### src/rtl/hazard_ctrl_pkg.sv
// Shared constants and types for the pipeline hazard controller.
package hazard_ctrl_pkg;

  localparam int REG_SIZE = 5;

  localparam logic [1:0] FWD_REG = 2'b00;
  localparam logic [1:0] FWD_WB  = 2'b01;
  localparam logic [1:0] FWD_MEM = 2'b10;

  typedef enum logic {
    HZ_IDLE = 1'b0,
    HZ_BUSY = 1'b1
  } hz_state_e;

  // Register $0 is hardwired to zero, so it never creates a dependency.
  function automatic logic reg_match(logic [REG_SIZE-1:0] src, logic [REG_SIZE-1:0] dst);
    return (src != '0) && (src == dst);
  endfunction

endpackage

### src/rtl/hazard_ctrl_if.sv
// Pipeline-to-hazard-unit signal bundle; master is the datapath, slave the controller.
interface hazard_ctrl_if #(
  parameter int CNT_W = 32
);
  import hazard_ctrl_pkg::*;

  logic [REG_SIZE-1:0] rsD, rtD, rsE, rtE;
  logic [REG_SIZE-1:0] writeRegE, writeRegM, writeRegW;
  logic regWriteE, regWriteM, regWriteW;
  logic memToRegE, memToRegM;
  logic branchD, pcSrcD, jumpD, divStartE;

  logic stallF, stallD, stallE, flushD, flushE;
  logic [1:0] forwardAE, forwardBE;
  logic forwardAD, forwardBD;
  logic divBusy, divDone;
  logic [CNT_W-1:0] stallCount, flushCount;

  modport master (
    output rsD, rtD, rsE, rtE, writeRegE, writeRegM, writeRegW,
           regWriteE, regWriteM, regWriteW, memToRegE, memToRegM,
           branchD, pcSrcD, jumpD, divStartE,
    input  stallF, stallD, stallE, flushD, flushE, forwardAE, forwardBE,
           forwardAD, forwardBD, divBusy, divDone, stallCount, flushCount
  );

  modport slave (
    input  rsD, rtD, rsE, rtE, writeRegE, writeRegM, writeRegW,
           regWriteE, regWriteM, regWriteW, memToRegE, memToRegM,
           branchD, pcSrcD, jumpD, divStartE,
    output stallF, stallD, stallE, flushD, flushE, forwardAE, forwardBE,
           forwardAD, forwardBD, divBusy, divDone, stallCount, flushCount
  );

endinterface

### src/rtl/hazard_ctrl_sat_counter.sv
// Saturating up-counter used for the stall/flush performance counters.
module sat_counter #(
  parameter int CNT_W = 32
) (
  input  logic             clk,
  input  logic             rst,
  input  logic             inc_i,
  output logic [CNT_W-1:0] count_o
);

  logic [CNT_W-1:0] count_q, count_d;

  always_comb begin
    count_d = count_q;
    if (inc_i && !(&count_q)) count_d = count_q + 1'b1;
  end

  always_ff @(posedge clk) begin
    if (rst) count_q <= '0;
    else     count_q <= count_d;
  end

  assign count_o = count_q;

endmodule

### src/rtl/hazard_ctrl.sv
// Stall, flush and forwarding control for the 5-stage pipeline, with a
// multi-cycle divide stall sequencer and saturating perf counters.
module hazard_ctrl
  import hazard_ctrl_pkg::*;
#(
  parameter int DIV_CYCLES = 8,
  parameter int CNT_W      = 32
) (
  input logic         clk,
  input logic         rst,
  hazard_ctrl_if.slave hz
);

  localparam logic [7:0] DIV_LOAD = 8'(DIV_CYCLES - 1);

  hz_state_e  state_q, state_d;
  logic [7:0] cnt_q, cnt_d;
  logic       div_stall, div_done;
  logic       lwstall, branchstall, stall_any;

  always_ff @(posedge clk) begin
    if (rst) begin
      state_q <= HZ_IDLE;
      cnt_q   <= '0;
    end else begin
      state_q <= state_d;
      cnt_q   <= cnt_d;
    end
  end

  // Stall covers the start cycle plus DIV_CYCLES-1 BUSY cycles; cnt==0 is the done cycle.
  always_comb begin
    state_d   = state_q;
    cnt_d     = cnt_q;
    div_stall = 1'b0;
    div_done  = 1'b0;
    case (state_q)
      HZ_IDLE: begin
        if (hz.divStartE) begin
          div_stall = 1'b1;
          cnt_d     = DIV_LOAD;
          state_d   = HZ_BUSY;
        end
      end
      HZ_BUSY: begin
        if (cnt_q != '0) begin
          div_stall = 1'b1;
          cnt_d     = cnt_q - 1'b1;
        end else begin
          div_done = 1'b1;
          state_d  = HZ_IDLE;
        end
      end
      default: state_d = HZ_IDLE;
    endcase
    if (rst) begin
      div_stall = 1'b0;
      div_done  = 1'b0;
    end
  end

  always_comb begin
    lwstall     = hz.memToRegE &
                  (reg_match(hz.rsD, hz.rtE) | reg_match(hz.rtD, hz.rtE));
    branchstall = hz.branchD &
                  ((hz.regWriteE & (reg_match(hz.rsD, hz.writeRegE) | reg_match(hz.rtD, hz.writeRegE))) |
                   (hz.memToRegM & (reg_match(hz.rsD, hz.writeRegM) | reg_match(hz.rtD, hz.writeRegM))));
    stall_any   = lwstall | branchstall | div_stall;

    hz.forwardAE = FWD_REG;
    hz.forwardBE = FWD_REG;
    if (hz.regWriteM && reg_match(hz.rsE, hz.writeRegM))      hz.forwardAE = FWD_MEM;
    else if (hz.regWriteW && reg_match(hz.rsE, hz.writeRegW)) hz.forwardAE = FWD_WB;
    if (hz.regWriteM && reg_match(hz.rtE, hz.writeRegM))      hz.forwardBE = FWD_MEM;
    else if (hz.regWriteW && reg_match(hz.rtE, hz.writeRegW)) hz.forwardBE = FWD_WB;
    hz.forwardAD = hz.regWriteM & reg_match(hz.rsD, hz.writeRegM);
    hz.forwardBD = hz.regWriteM & reg_match(hz.rtD, hz.writeRegM);

    hz.stallF  = stall_any;
    hz.stallD  = stall_any;
    hz.stallE  = div_stall;
    hz.flushE  = (lwstall | branchstall) & ~div_stall;
    hz.flushD  = (hz.pcSrcD | hz.jumpD) & ~stall_any;
    hz.divBusy = div_stall;
    hz.divDone = div_done;

    // Reset holds a bubble in ID/EX and suppresses every other control.
    if (rst) begin
      hz.forwardAE = FWD_REG;
      hz.forwardBE = FWD_REG;
      hz.forwardAD = 1'b0;
      hz.forwardBD = 1'b0;
      hz.stallF    = 1'b0;
      hz.stallD    = 1'b0;
      hz.stallE    = 1'b0;
      hz.flushD    = 1'b0;
      hz.flushE    = 1'b1;
      hz.divBusy   = 1'b0;
      hz.divDone   = 1'b0;
    end
  end

  sat_counter #(.CNT_W(CNT_W)) u_stall_cnt (
    .clk     (clk),
    .rst     (rst),
    .inc_i   (hz.stallF),
    .count_o (hz.stallCount)
  );

  sat_counter #(.CNT_W(CNT_W)) u_flush_cnt (
    .clk     (clk),
    .rst     (rst),
    .inc_i   (hz.flushE),
    .count_o (hz.flushCount)
  );

endmodule

### src/flat_wrapper.sv
// flat-port wrapper written by rule: the top's interface ports become plain ports
module hazard_ctrl_flat import hazard_ctrl_pkg::*;
#(
  parameter int DIV_CYCLES = 8,
  parameter int CNT_W      = 32
)
  (clk, rst, hz_rsD, hz_rtD, hz_rsE, hz_rtE, hz_writeRegE, hz_writeRegM, hz_writeRegW, hz_regWriteE, hz_regWriteM, hz_regWriteW, hz_memToRegE, hz_memToRegM, hz_branchD, hz_pcSrcD, hz_jumpD, hz_divStartE, hz_stallF, hz_stallD, hz_stallE, hz_flushD, hz_flushE, hz_forwardAE, hz_forwardBE, hz_forwardAD, hz_forwardBD, hz_divBusy, hz_divDone, hz_stallCount, hz_flushCount);
  hazard_ctrl_if #(.CNT_W(CNT_W)) hz_i ();
  input logic clk;
  input logic rst;
  input wire logic [$bits(hz_i.rsD)-1:0] hz_rsD;
  input wire logic [$bits(hz_i.rtD)-1:0] hz_rtD;
  input wire logic [$bits(hz_i.rsE)-1:0] hz_rsE;
  input wire logic [$bits(hz_i.rtE)-1:0] hz_rtE;
  input wire logic [$bits(hz_i.writeRegE)-1:0] hz_writeRegE;
  input wire logic [$bits(hz_i.writeRegM)-1:0] hz_writeRegM;
  input wire logic [$bits(hz_i.writeRegW)-1:0] hz_writeRegW;
  input wire logic [$bits(hz_i.regWriteE)-1:0] hz_regWriteE;
  input wire logic [$bits(hz_i.regWriteM)-1:0] hz_regWriteM;
  input wire logic [$bits(hz_i.regWriteW)-1:0] hz_regWriteW;
  input wire logic [$bits(hz_i.memToRegE)-1:0] hz_memToRegE;
  input wire logic [$bits(hz_i.memToRegM)-1:0] hz_memToRegM;
  input wire logic [$bits(hz_i.branchD)-1:0] hz_branchD;
  input wire logic [$bits(hz_i.pcSrcD)-1:0] hz_pcSrcD;
  input wire logic [$bits(hz_i.jumpD)-1:0] hz_jumpD;
  input wire logic [$bits(hz_i.divStartE)-1:0] hz_divStartE;
  output wire logic [$bits(hz_i.stallF)-1:0] hz_stallF;
  output wire logic [$bits(hz_i.stallD)-1:0] hz_stallD;
  output wire logic [$bits(hz_i.stallE)-1:0] hz_stallE;
  output wire logic [$bits(hz_i.flushD)-1:0] hz_flushD;
  output wire logic [$bits(hz_i.flushE)-1:0] hz_flushE;
  output wire logic [$bits(hz_i.forwardAE)-1:0] hz_forwardAE;
  output wire logic [$bits(hz_i.forwardBE)-1:0] hz_forwardBE;
  output wire logic [$bits(hz_i.forwardAD)-1:0] hz_forwardAD;
  output wire logic [$bits(hz_i.forwardBD)-1:0] hz_forwardBD;
  output wire logic [$bits(hz_i.divBusy)-1:0] hz_divBusy;
  output wire logic [$bits(hz_i.divDone)-1:0] hz_divDone;
  output wire logic [$bits(hz_i.stallCount)-1:0] hz_stallCount;
  output wire logic [$bits(hz_i.flushCount)-1:0] hz_flushCount;
  assign hz_i.rsD = hz_rsD;
  assign hz_i.rtD = hz_rtD;
  assign hz_i.rsE = hz_rsE;
  assign hz_i.rtE = hz_rtE;
  assign hz_i.writeRegE = hz_writeRegE;
  assign hz_i.writeRegM = hz_writeRegM;
  assign hz_i.writeRegW = hz_writeRegW;
  assign hz_i.regWriteE = hz_regWriteE;
  assign hz_i.regWriteM = hz_regWriteM;
  assign hz_i.regWriteW = hz_regWriteW;
  assign hz_i.memToRegE = hz_memToRegE;
  assign hz_i.memToRegM = hz_memToRegM;
  assign hz_i.branchD = hz_branchD;
  assign hz_i.pcSrcD = hz_pcSrcD;
  assign hz_i.jumpD = hz_jumpD;
  assign hz_i.divStartE = hz_divStartE;
  assign hz_stallF = hz_i.stallF;
  assign hz_stallD = hz_i.stallD;
  assign hz_stallE = hz_i.stallE;
  assign hz_flushD = hz_i.flushD;
  assign hz_flushE = hz_i.flushE;
  assign hz_forwardAE = hz_i.forwardAE;
  assign hz_forwardBE = hz_i.forwardBE;
  assign hz_forwardAD = hz_i.forwardAD;
  assign hz_forwardBD = hz_i.forwardBD;
  assign hz_divBusy = hz_i.divBusy;
  assign hz_divDone = hz_i.divDone;
  assign hz_stallCount = hz_i.stallCount;
  assign hz_flushCount = hz_i.flushCount;
  hazard_ctrl #(.DIV_CYCLES(DIV_CYCLES), .CNT_W(CNT_W)) u_core (.clk(clk), .rst(rst), .hz(hz_i));
endmodule
### config.mk
export PLATFORM = asap7
export DESIGN_NAME = hazard_ctrl_flat
export DESIGN_NICKNAME = d
export VERILOG_FILES = /design/src/rtl/hazard_ctrl_pkg.sv /design/src/rtl/hazard_ctrl_if.sv /design/src/rtl/hazard_ctrl_sat_counter.sv /design/src/rtl/hazard_ctrl.sv /design/src/flat_wrapper.sv
export SDC_FILE = /design/constraint.sdc
export NUM_CORES = 1
export LEC_CHECK = 0
export ABC_AREA = 1
export CORE_UTILIZATION = 30
export CORNER = BC
export DETAILED_ROUTE_END_ITERATION = 8
export DONT_BUFFER_PORTS = 1
export GPL_TIMING_DRIVEN = 0
export PLACE_DENSITY = 0.49
export SYNTH_ARGS = -nofsm -noshare
export SYNTH_HDL_FRONTEND = slang
export SYNTH_SLANG_ARGS = --single-unit
### constraint.sdc
# times in ps, capacitances in fF
create_clock -name clk -period 560 [get_ports clk]
set_clock_uncertainty 15 [all_clocks]
set_input_delay 56 -clock clk [delete_from_list [all_inputs] [get_ports clk]]
set_output_delay 56 -clock clk [all_outputs]
set_load 1 [all_outputs]
**Word-level counts from Yosys, hierarchy flattened**

Cells that the tools add are included.

- Multiplexer cells: 22
- Bitwise operators: 18
- $add $sub $neg: 3
- Equal/unequal tests: 12
- Reduce and logical (&&, ||, !) cells: 26

Operators with widths:

| operator | number |
|---|---|
| $add A32 B1 Y32 const B | 2 |
| $reduce_and A32 Y1 | 2 |
| $eq A5 B5 Y1 | 10 |
| $reduce_bool A5 Y1 | 4 |
| $logic_and A1 B1 Y1 | 16 |
| $mux W8 | 2 |
| $pmux W8 S2 | 1 |
| $mux W1 | 14 |
| $and A1 B1 Y1 | 8 |
| $mux W2 | 4 |
| $reduce_bool A8 Y1 | 1 |
| $sub A8 B1 Y8 const B | 1 |
| $or A1 B1 Y1 | 7 |
| $ne A2 B2 Y1 const B | 2 |
| $not A1 Y1 | 3 |
| $logic_not A1 Y1 | 2 |
| $pmux W1 S2 | 1 |
| $reduce_and A2 Y1 | 1 |

- Word-level logic and storage cells: 85
- Register bits: 73
- Bits of input ports: 46
- Output and inout bits: 77

**Logic depth before layout (Yosys ltp)**

Gate-level depths: netlist of the first run.

- Word-level depth: 11
- Mapped depth: 14
- Gate-level depth less buffers: 12

**By module**

Synthesis of the first run repeated with hierarchy kept, for this count alone.

- Cell total of the unflattened synthesis: 849
- Area, all modules: 95.659 um2

Modules (own cells, without submodules):

| module | instances | cells each | seq. area each (um2) | area an instance (um2) |
|---|---|---|---|---|
| sat_counter | 2 | 313 | 9.331 | 34.671 |
| hazard_ctrl | 1 | 223 | 2.624 | 26.317 |

**Worst setup path after synthesis of the first run**

No wires, ideal clock.

- Path type: register -> output
- From: register u_core.cnt_q[1]
- To: output hz_stallF
- Cell stages (with the launch flop): 11
- Setup slack: 280.0 ps
- Data required time: 489.0 ps
- Path buffers: 2
- Arrival: 209.0 ps
- Cells stage by stage: DFFHQNx1 -> NAND2x2 -> NOR2x2 -> NAND2x2 -> OR4x1 -> OAI21x1 -> NAND2x2 -> INVx3 -> AOI21x1 -> BUFx3 -> BUFx2

- Longest elaborated chain between the ends: 6

RTL lines:

| what | line | RTL |
|---|---|---|
| start, declared | hazard_ctrl.sv:17 | `logic [7:0] cnt_q, cnt_d;` |
| start signal, assigned | hazard_ctrl.sv:27 | `cnt_q <= cnt_d;` |
| $reduce_bool A8 Y1 | hazard_ctrl.sv:46 | `if (cnt_q != '0) begin` |
| $mux W1 | hazard_ctrl.sv:46 |  |
| $pmux W1 S2 | hazard_ctrl.sv:37 | `case (state_q)` |
| $mux W1 | hazard_ctrl.sv:56 | `if (rst) begin` |
| $or A1 B1 Y1 | hazard_ctrl.sv:68 | `stall_any = lwstall \| branchstall \| div_stall;` |
| $mux W1 | n/a |  |
| end, declared | flat_wrapper.sv:27 | `output wire logic [$bits(hz_i.stallF)-1:0] hz_stallF;` |

No other way between the ends.

**Final worst setup path of the first run**

Same ends and word-level chain as after synthesis.

==> flow_summary.yaml, run 1 <==
global_route:
  grt_pass1_wl_um: 2900
  overflow: 0
  grt-busiest-layer: "M2"
  grt_use_m2: 0.139
  globalRoutem3Util: 0.122
  track_usage: 0.0638
  grt_max_degree: 12
  first_global_vias: 5457
  use_m4: 0.0302
die:
  row_count: 63
  die_height_um: 19.1
  dieArea_um2: 366
  ioPinCount: 123
  die_x_um: 19.1
  initial_core_util: 0.303
  coreArea_um2: 290
sta:
  min_period_ps: 351
  hold_viol: 0
  worstMarginPinSlew_ps: 65.1
  tns_ps: 0
  slew_headroom: 0.796
  drv_slew: 0
  period_share: 0.626
  hold_ws_ps: 7.08
  fmax_mhz: 2850
  rsz0062_at_grt: "no"
  setup_violations: 0
logic_synthesis:
  synthArstFlopShare: 0
  synthTopCellsByCount: "INVx1, NAND2x1, DFFHQNx1"
  syn_area_um2: 88.1
  synth_area_leader_cell: "DFFHQNx1"
  yosysMostFrequentCell: "INVx1"
  yosys-top-cells-area: "DFFHQNx1, XOR2x2, AOI21x1"
  synth-seq-cells: 73
  synth_ff_type: "DFFHQNx1"
  ys_seq_area_frac: 0.242
  synth_area_per_cell_um2: 0.122
  syn-num-nets: 769
  yosysWarnings: 1
  ys_types: 32
  synth.top_cell.area_share: 0.242
  synthCells: 723
setup_path:
  path_class: "register to output port"
  crit_arrival_ps: 280
  crit_start: "u_core.cnt_q[1]"
  cp.required_ps: 489
  crit_end: "hz_stallF"
  crit_chain: "NAND2x2 -> NOR2x2 -> NAND2x2 -> OR4x1 -> OAI21x1 -> NAND2x2 -> INVx3 -> AOI21x1 -> BUFx3 -> BUFx2"
  cpMostUsedCell: "NAND2x2"
  worstReg2RegStart: "u_core.u_stall_cnt.count_o[0]"
  crit_family: "simple AND/OR/NAND/NOR gates"
  r2r_cells: 11
  worst-path-buf-inv: 3
  cp_slowest_cell: "DFFHQNx1"
  cp.depth: 10
  cp-start-kind: "register"
  crit_path_max_incr_delay_ps: 51
  crit_path_max_fanout: 9
  worstSetupEndpointType: "output port"
  r2r-end: "u_core.u_stall_cnt.count_o[27]"
  r2r_slack_ps: 254
finish:
  area_delta_synth_final_pct: 6.52
  num_antenna_cells: 0
  fin_nets: 780
  drive_above_1_share: 0.264
cts:
  clock-sinks: 73
  cts-buffers-inserted: 9
  cts_tree: "done"
  insertion_delay_ps: 49
  postCtsHoldBufs: 0
  htreeDepth: 3
  path_clk_slew_ps: 18
  post_cts_resize_count: 0
  cts_setup_buffers: 0
  cts-root-buf: "BUFx4"
  clk_path_buf_depth: 2
routing:
  drt-initial-drc-count: 72
  num_vias: 5738
  routed_via_density: 6.63
  drtPass1Iterations: 4
  drt_wl_total_um: 1870
  drc: 0
  routedWlPerCell_um: 2.17
  ant_nets: 0
pwr:
  power_leakage_nw: 60.1
  p_int_mw: 0.342
  switching_power_mw: 0.140
  ir_drop_mv: 1.29
  p_total_mw: 0.481
  pwr-share-clk: 0.345
  power.density_nw_per_um2: 5130
  p_seq_frac: 0.431
  combPwrFrac: 0.225
  switching_share: 0.290
outcome:
  status: "finished clean"
run:
  cap_viol_max_count: 0
hold_path:
  hp-class: "input port to register"
  min_path_cells: 3
placement:
  portBuffers: 0
  place_congestion: 0.536
  hpwlAfterDp_um: 1510
[cells by family after synthesis]
group | Yosys count | synth area share
and+or+nand+nor | 268 | 0.308
xor gates and xnor gates | 89 | 0.162
buffers and inverters | 137 | 0.0851
DFF | 73 | 0.242
AOI/OAI and AO/OA | 156 | 0.203
[stage by stage]
| step | cell area (um^2) | util | setup WS [ps] | instances |
|---|---|---|---|---|
| finish | 93.8 | 0.323 | 209 | 865 |
| CTS | 93.8 | 0.323 | 203 | 865 |
| global route | 93.8 | 0.323 | 192 | 865 |
| floorplan | 88.1 | - | 280 | 723 |
| detailed placement | 91.7 | 0.316 | 250 | 849 |
| global placement | 91.7 | 0.316 | 250 | 849 |
[power by group through the flow]
| stage | logic [mW] | registers, mW | clock network, mW |
|---|---|---|---|
| after floorplan | 0.0996 | 0.214 | 0 |
| after global placement | 0.110 | 0.215 | 0 |
| after detailed placement | 0.110 | 0.215 | 0 |
| after CTS | 0.110 | 0.207 | 0.169 |
| after global routing | 0.114 | 0.207 | 0.175 |
| final | 0.108 | 0.207 | 0.166 |
[per-layer routing]
layer,part of all wire,wire length (um),vias to the layer above
M3,0.46,859,273
M5,0.046,86,0
M6,0,0,0
M2,0.40,754,3052
M7,0,0,-
M4,0.093,174,87
M1,-,-,2326
[cells in the final DEF, fill, tap and decap left out, types with 16 or more instances in the layout]
| cell type | Yosys | layout |
|---|---|---|
| NOR2x1 | 63 | 63 |
| AND3x1 | 28 | 28 |
| DFFHQNx1 | 73 | 73 |
| INVx1 | 103 | 103 |
| NAND3x1 | 16 | 16 |
| XOR2x2 | 54 | 54 |
| NAND2x1 | 92 | 92 |
| XNOR2x2 | 35 | 35 |
| OAI21x1 | 54 | 54 |
| AOI21x1 | 69 | 69 |
| NAND2x2 | 24 | 24 |
| BUFx2 | 16 | 19 |
[state kept, by name (all words and copies together), names as in the netlist]
signal	count
u_core.u_flush_cnt.count_o	32
u_core.u_stall_cnt.count_o	32
u_core.cnt_q	8
u_core.state_q	1
[worst reg2reg max path, delay by kind of cell (launching register included)]
kind,cells,stage delay [ps]
AO/OA/AOI/OAI,1,8
buffers and inverters,2,34
flip-flops,1,50
AND/OR/NAND/NOR,8,187
[worst min-delay path by stage]
stage                     from         endpoint  slack, ps
2_1_floorplan  u_core.cnt_q[6]  u_core.cnt_q[6]         26
3_3_place_gp   u_core.cnt_q[6]  u_core.cnt_q[6]         28
3_5_place_dp   u_core.cnt_q[6]  u_core.cnt_q[6]         28
4_1_cts           hz_divStartE  u_core.cnt_q[7]          4
5_1_grt           hz_divStartE  u_core.cnt_q[7]          4
6_report          hz_divStartE  u_core.cnt_q[7]          7
[final cells by class]
cell class,count,area (um^2)
Fill cell,1404,196
Tap cell,126,3.67
Sequential cell,73,21.3
Inverter,111,4.99
Multi-Input combinational cell,513,59.3
Buffer,26,2.51
Clock buffer,16,2.07
No activity file was read; power rests on OpenSTA's default activity.
==> inputs of run 2 (changes only) <==
ABC_AREA = 0   (was 1)
PLACE_DENSITY = 0.51   (was 0.49)
clock period = 281 ps   (was 560 ps; I/O delays follow)
==> flow_summary.yaml, run 2 <==
setup_path:
  crit_arrival_ps: 319
  worstSetupEndpointType: "register"
  cp-start-kind: "register"
  crit_start: "u_core.u_stall_cnt.count_o[1]"
  crit_end: "u_core.u_stall_cnt.count_o[17]"
  r2r-end: "u_core.u_stall_cnt.count_o[17]"
  r2r_slack_ps: -14
  worstReg2RegStart: "u_core.u_stall_cnt.count_o[1]"
  path_class: "register to register"
  crit_path_max_fanout: 10
  cp.required_ps: 306
  r2r_cells: 9
sta:
  period_share: 1.05
  drv_slew: 0
  min_period_ps: 295
  worstMarginPinSlew_ps: 57.8
  slew_headroom: 0.819
  rsz0062_at_grt: "yes"
  hold_viol: 0
  fmax_mhz: 3390
  setup_violations: 43
  fin_ws_ps: -13.7
finish:
  final_cell_mix: "INVx1, DFFHQNx1, BUFx3"
  num_antenna_cells: 0
  area_delta_synth_final_pct: 20.3
  fin_nets: 674
  nFillCells: 1091
  finalInstanceArea_um2: 81.6
  instances_no_fill: 743
  drive_above_1_share: 0.417
  layout.cells.most_common: "INVx1"
die:
  row_count: 55
  initial_core_util: 0.305
  die_x_um: 17.0
  dieArea_um2: 290
  die_height_um: 17.0
  coreArea_um2: 222
  ioPinCount: 123
placement:
  dpl.cell_count: 662
  hpwlAfterDp_um: 1340
  place_congestion: 0.578
  post_dp_cell_area_um2: 71.8
  portBuffers: 0
logic_synthesis:
  yosysMostFrequentCell: "INVx1"
  synthAdderAreaFrac: 0
  ys_seq_area_frac: 0.314
  synth_xor_area_frac: 0.130
  syn_area_um2: 67.8
  synth_area_leader_cell: "DFFHQNx1"
  synth_ff_type: "DFFHQNx1"
  yosys-top-cells-area: "DFFHQNx1, XNOR2x2, INVx1"
  post_synth_and_or_nand_nor_area_fraction: 0.273
  synth-compound-area-share: 0.199
  synthCells: 552
  synth_comb_area_leader: "simple AND/OR/NAND/NOR gates"
  synthArstFlopShare: 0
  yosysWarnings: 1
  synth_area_per_cell_um2: 0.123
  ys_types: 29
  synthTopCellsByCount: "INVx1, DFFHQNx1, XNOR2x2"
  synth-seq-cells: 73
  synth.top_cell.area_share: 0.314
  syn-num-nets: 598
global_route:
  grt_pass1_wl_um: 2700
  track_usage: 0.0748
  grt_max_degree: 14
  first_global_vias: 5180
  overflow: 0
cts:
  insertion_delay_ps: 48
  cts-root-buf: "BUFx4"
  clk_path_buf_depth: 2
  htreeDepth: 3
  cts_tree: "done"
  clock-sinks: 73
  path_clk_slew_ps: 19
  cts-buffers-inserted: 9
routing:
  ant_nets: 0
  num_vias: 5403
  routedWlPerCell_um: 2.48
  drc: 0
  drt_wl_total_um: 1840
  routed_via_density: 7.27
  drtPass1Iterations: 2
  drt-initial-drc-count: 74
pwr:
  ir_drop_mv: 3.32
  power_leakage_nw: 58.3
  power.density_nw_per_um2: 12000
outcome:
  status: "complete, but fails checks"
  failed_checks: "negative setup slack"
run:
  cap_viol_max_count: 0
hold_path:
  hp-class: "input port to register"
==> run 2: report_power, final <==
group          switching, mW  leakage [nW]  total (mW)  internal (mW)
registers            0.00506          12.2       0.407          0.402
logic                 0.0918          44.1       0.211          0.119
clock network          0.150          2.05       0.361          0.211
==> run 2: cell type report <==
cell class	instances	area, um^2	area share
multi-input cells	371	42.1	0.516
flip-flops and latches	73	21.3	0.262
repair buffers	68	6.33	0.0775
inverters	79	3.47	0.0425
well taps	110	3.21	0.0393
plain buffers	26	2.76	0.0338
clock buffers	14	2.22	0.0272
clock inverters	2	0.146	0.00179
==> run 2: kinds of logic after synthesis <==
| logic type | Yosys count |
|---|---|
| and+or+nand+nor | 196 |
| xor gates and xnor gates | 55 |
| AOI/OAI and AO/OA | 120 |
| DFF | 73 |
| buffers and inverters | 108 |
==> run 2: worst max-delay path, stage by stage, from the launching register on <==
cell	delay, ps
DFFHQNx1	41
OR3x2	27
OR4x1	31
OR5x1	32
OR4x1	31
OR5x1	33
NAND2x1	15
BUFx6f	16
BUFx3	19
OA211x2	22
==> run 2: per-layer routing <==
layer	vias to the layer above	part of all wire	GRT usage	routed length, um
M3	356	0.47	0.151	867
M6	0	0	0	0
M7	-	0	0	0
M2	2929	0.37	0.152	673
M4	52	0.14	0.0483	252
M1	2066	-	-	-
M5	0	0.026	0.0150	48
==> run 2: metrics by stage <==
step / hold slack [ps] / power (mW) / setup TNS, ps / setup WS [ps] / utilization
5_1_grt: 5.79 / 1.00 / -558 / -18.3 / 0.367
3_3_place_gp: 25.0 / 0.592 / -2880 / -82.0 / 0.323
4_1_cts: 4.62 / 0.976 / -869 / -31.6 / 0.358
6_report: 6.78 / 0.979 / -319 / -13.7 / 0.367
3_5_place_dp: 25.1 / 0.593 / -2918 / -82.5 / 0.323
2_1_floorplan: 24.2 / 0.574 / -1564 / -55.9 / -
==> run 2: repair_timing <==
item | CTS | global route
gates cloned | 1 | 2
endpoints found under the hold margin | 4 | 0
gates resized for setup | 25 | 14
setup endpoints to repair | 67 | 53
hold buffers | 3 | 0
pin swaps | 26 | 32
setup buffers | 44 | 18
==> run 2: worst min path at each step <==
stage | cells past startpoint | slack [ps] | to | startpoint
6_report | 4 | 7 | u_core.u_stall_cnt.count_o[12] | rst
5_1_grt | 4 | 6 | u_core.u_stall_cnt.count_o[12] | rst
4_1_cts | 4 | 5 | u_core.u_stall_cnt.count_o[12] | rst
3_5_place_dp | 1 | 25 | u_core.cnt_q[1] | hz_divStartE
3_3_place_gp | 1 | 25 | u_core.cnt_q[1] | hz_divStartE
2_1_floorplan | 1 | 24 | u_core.cnt_q[1] | hz_divStartE
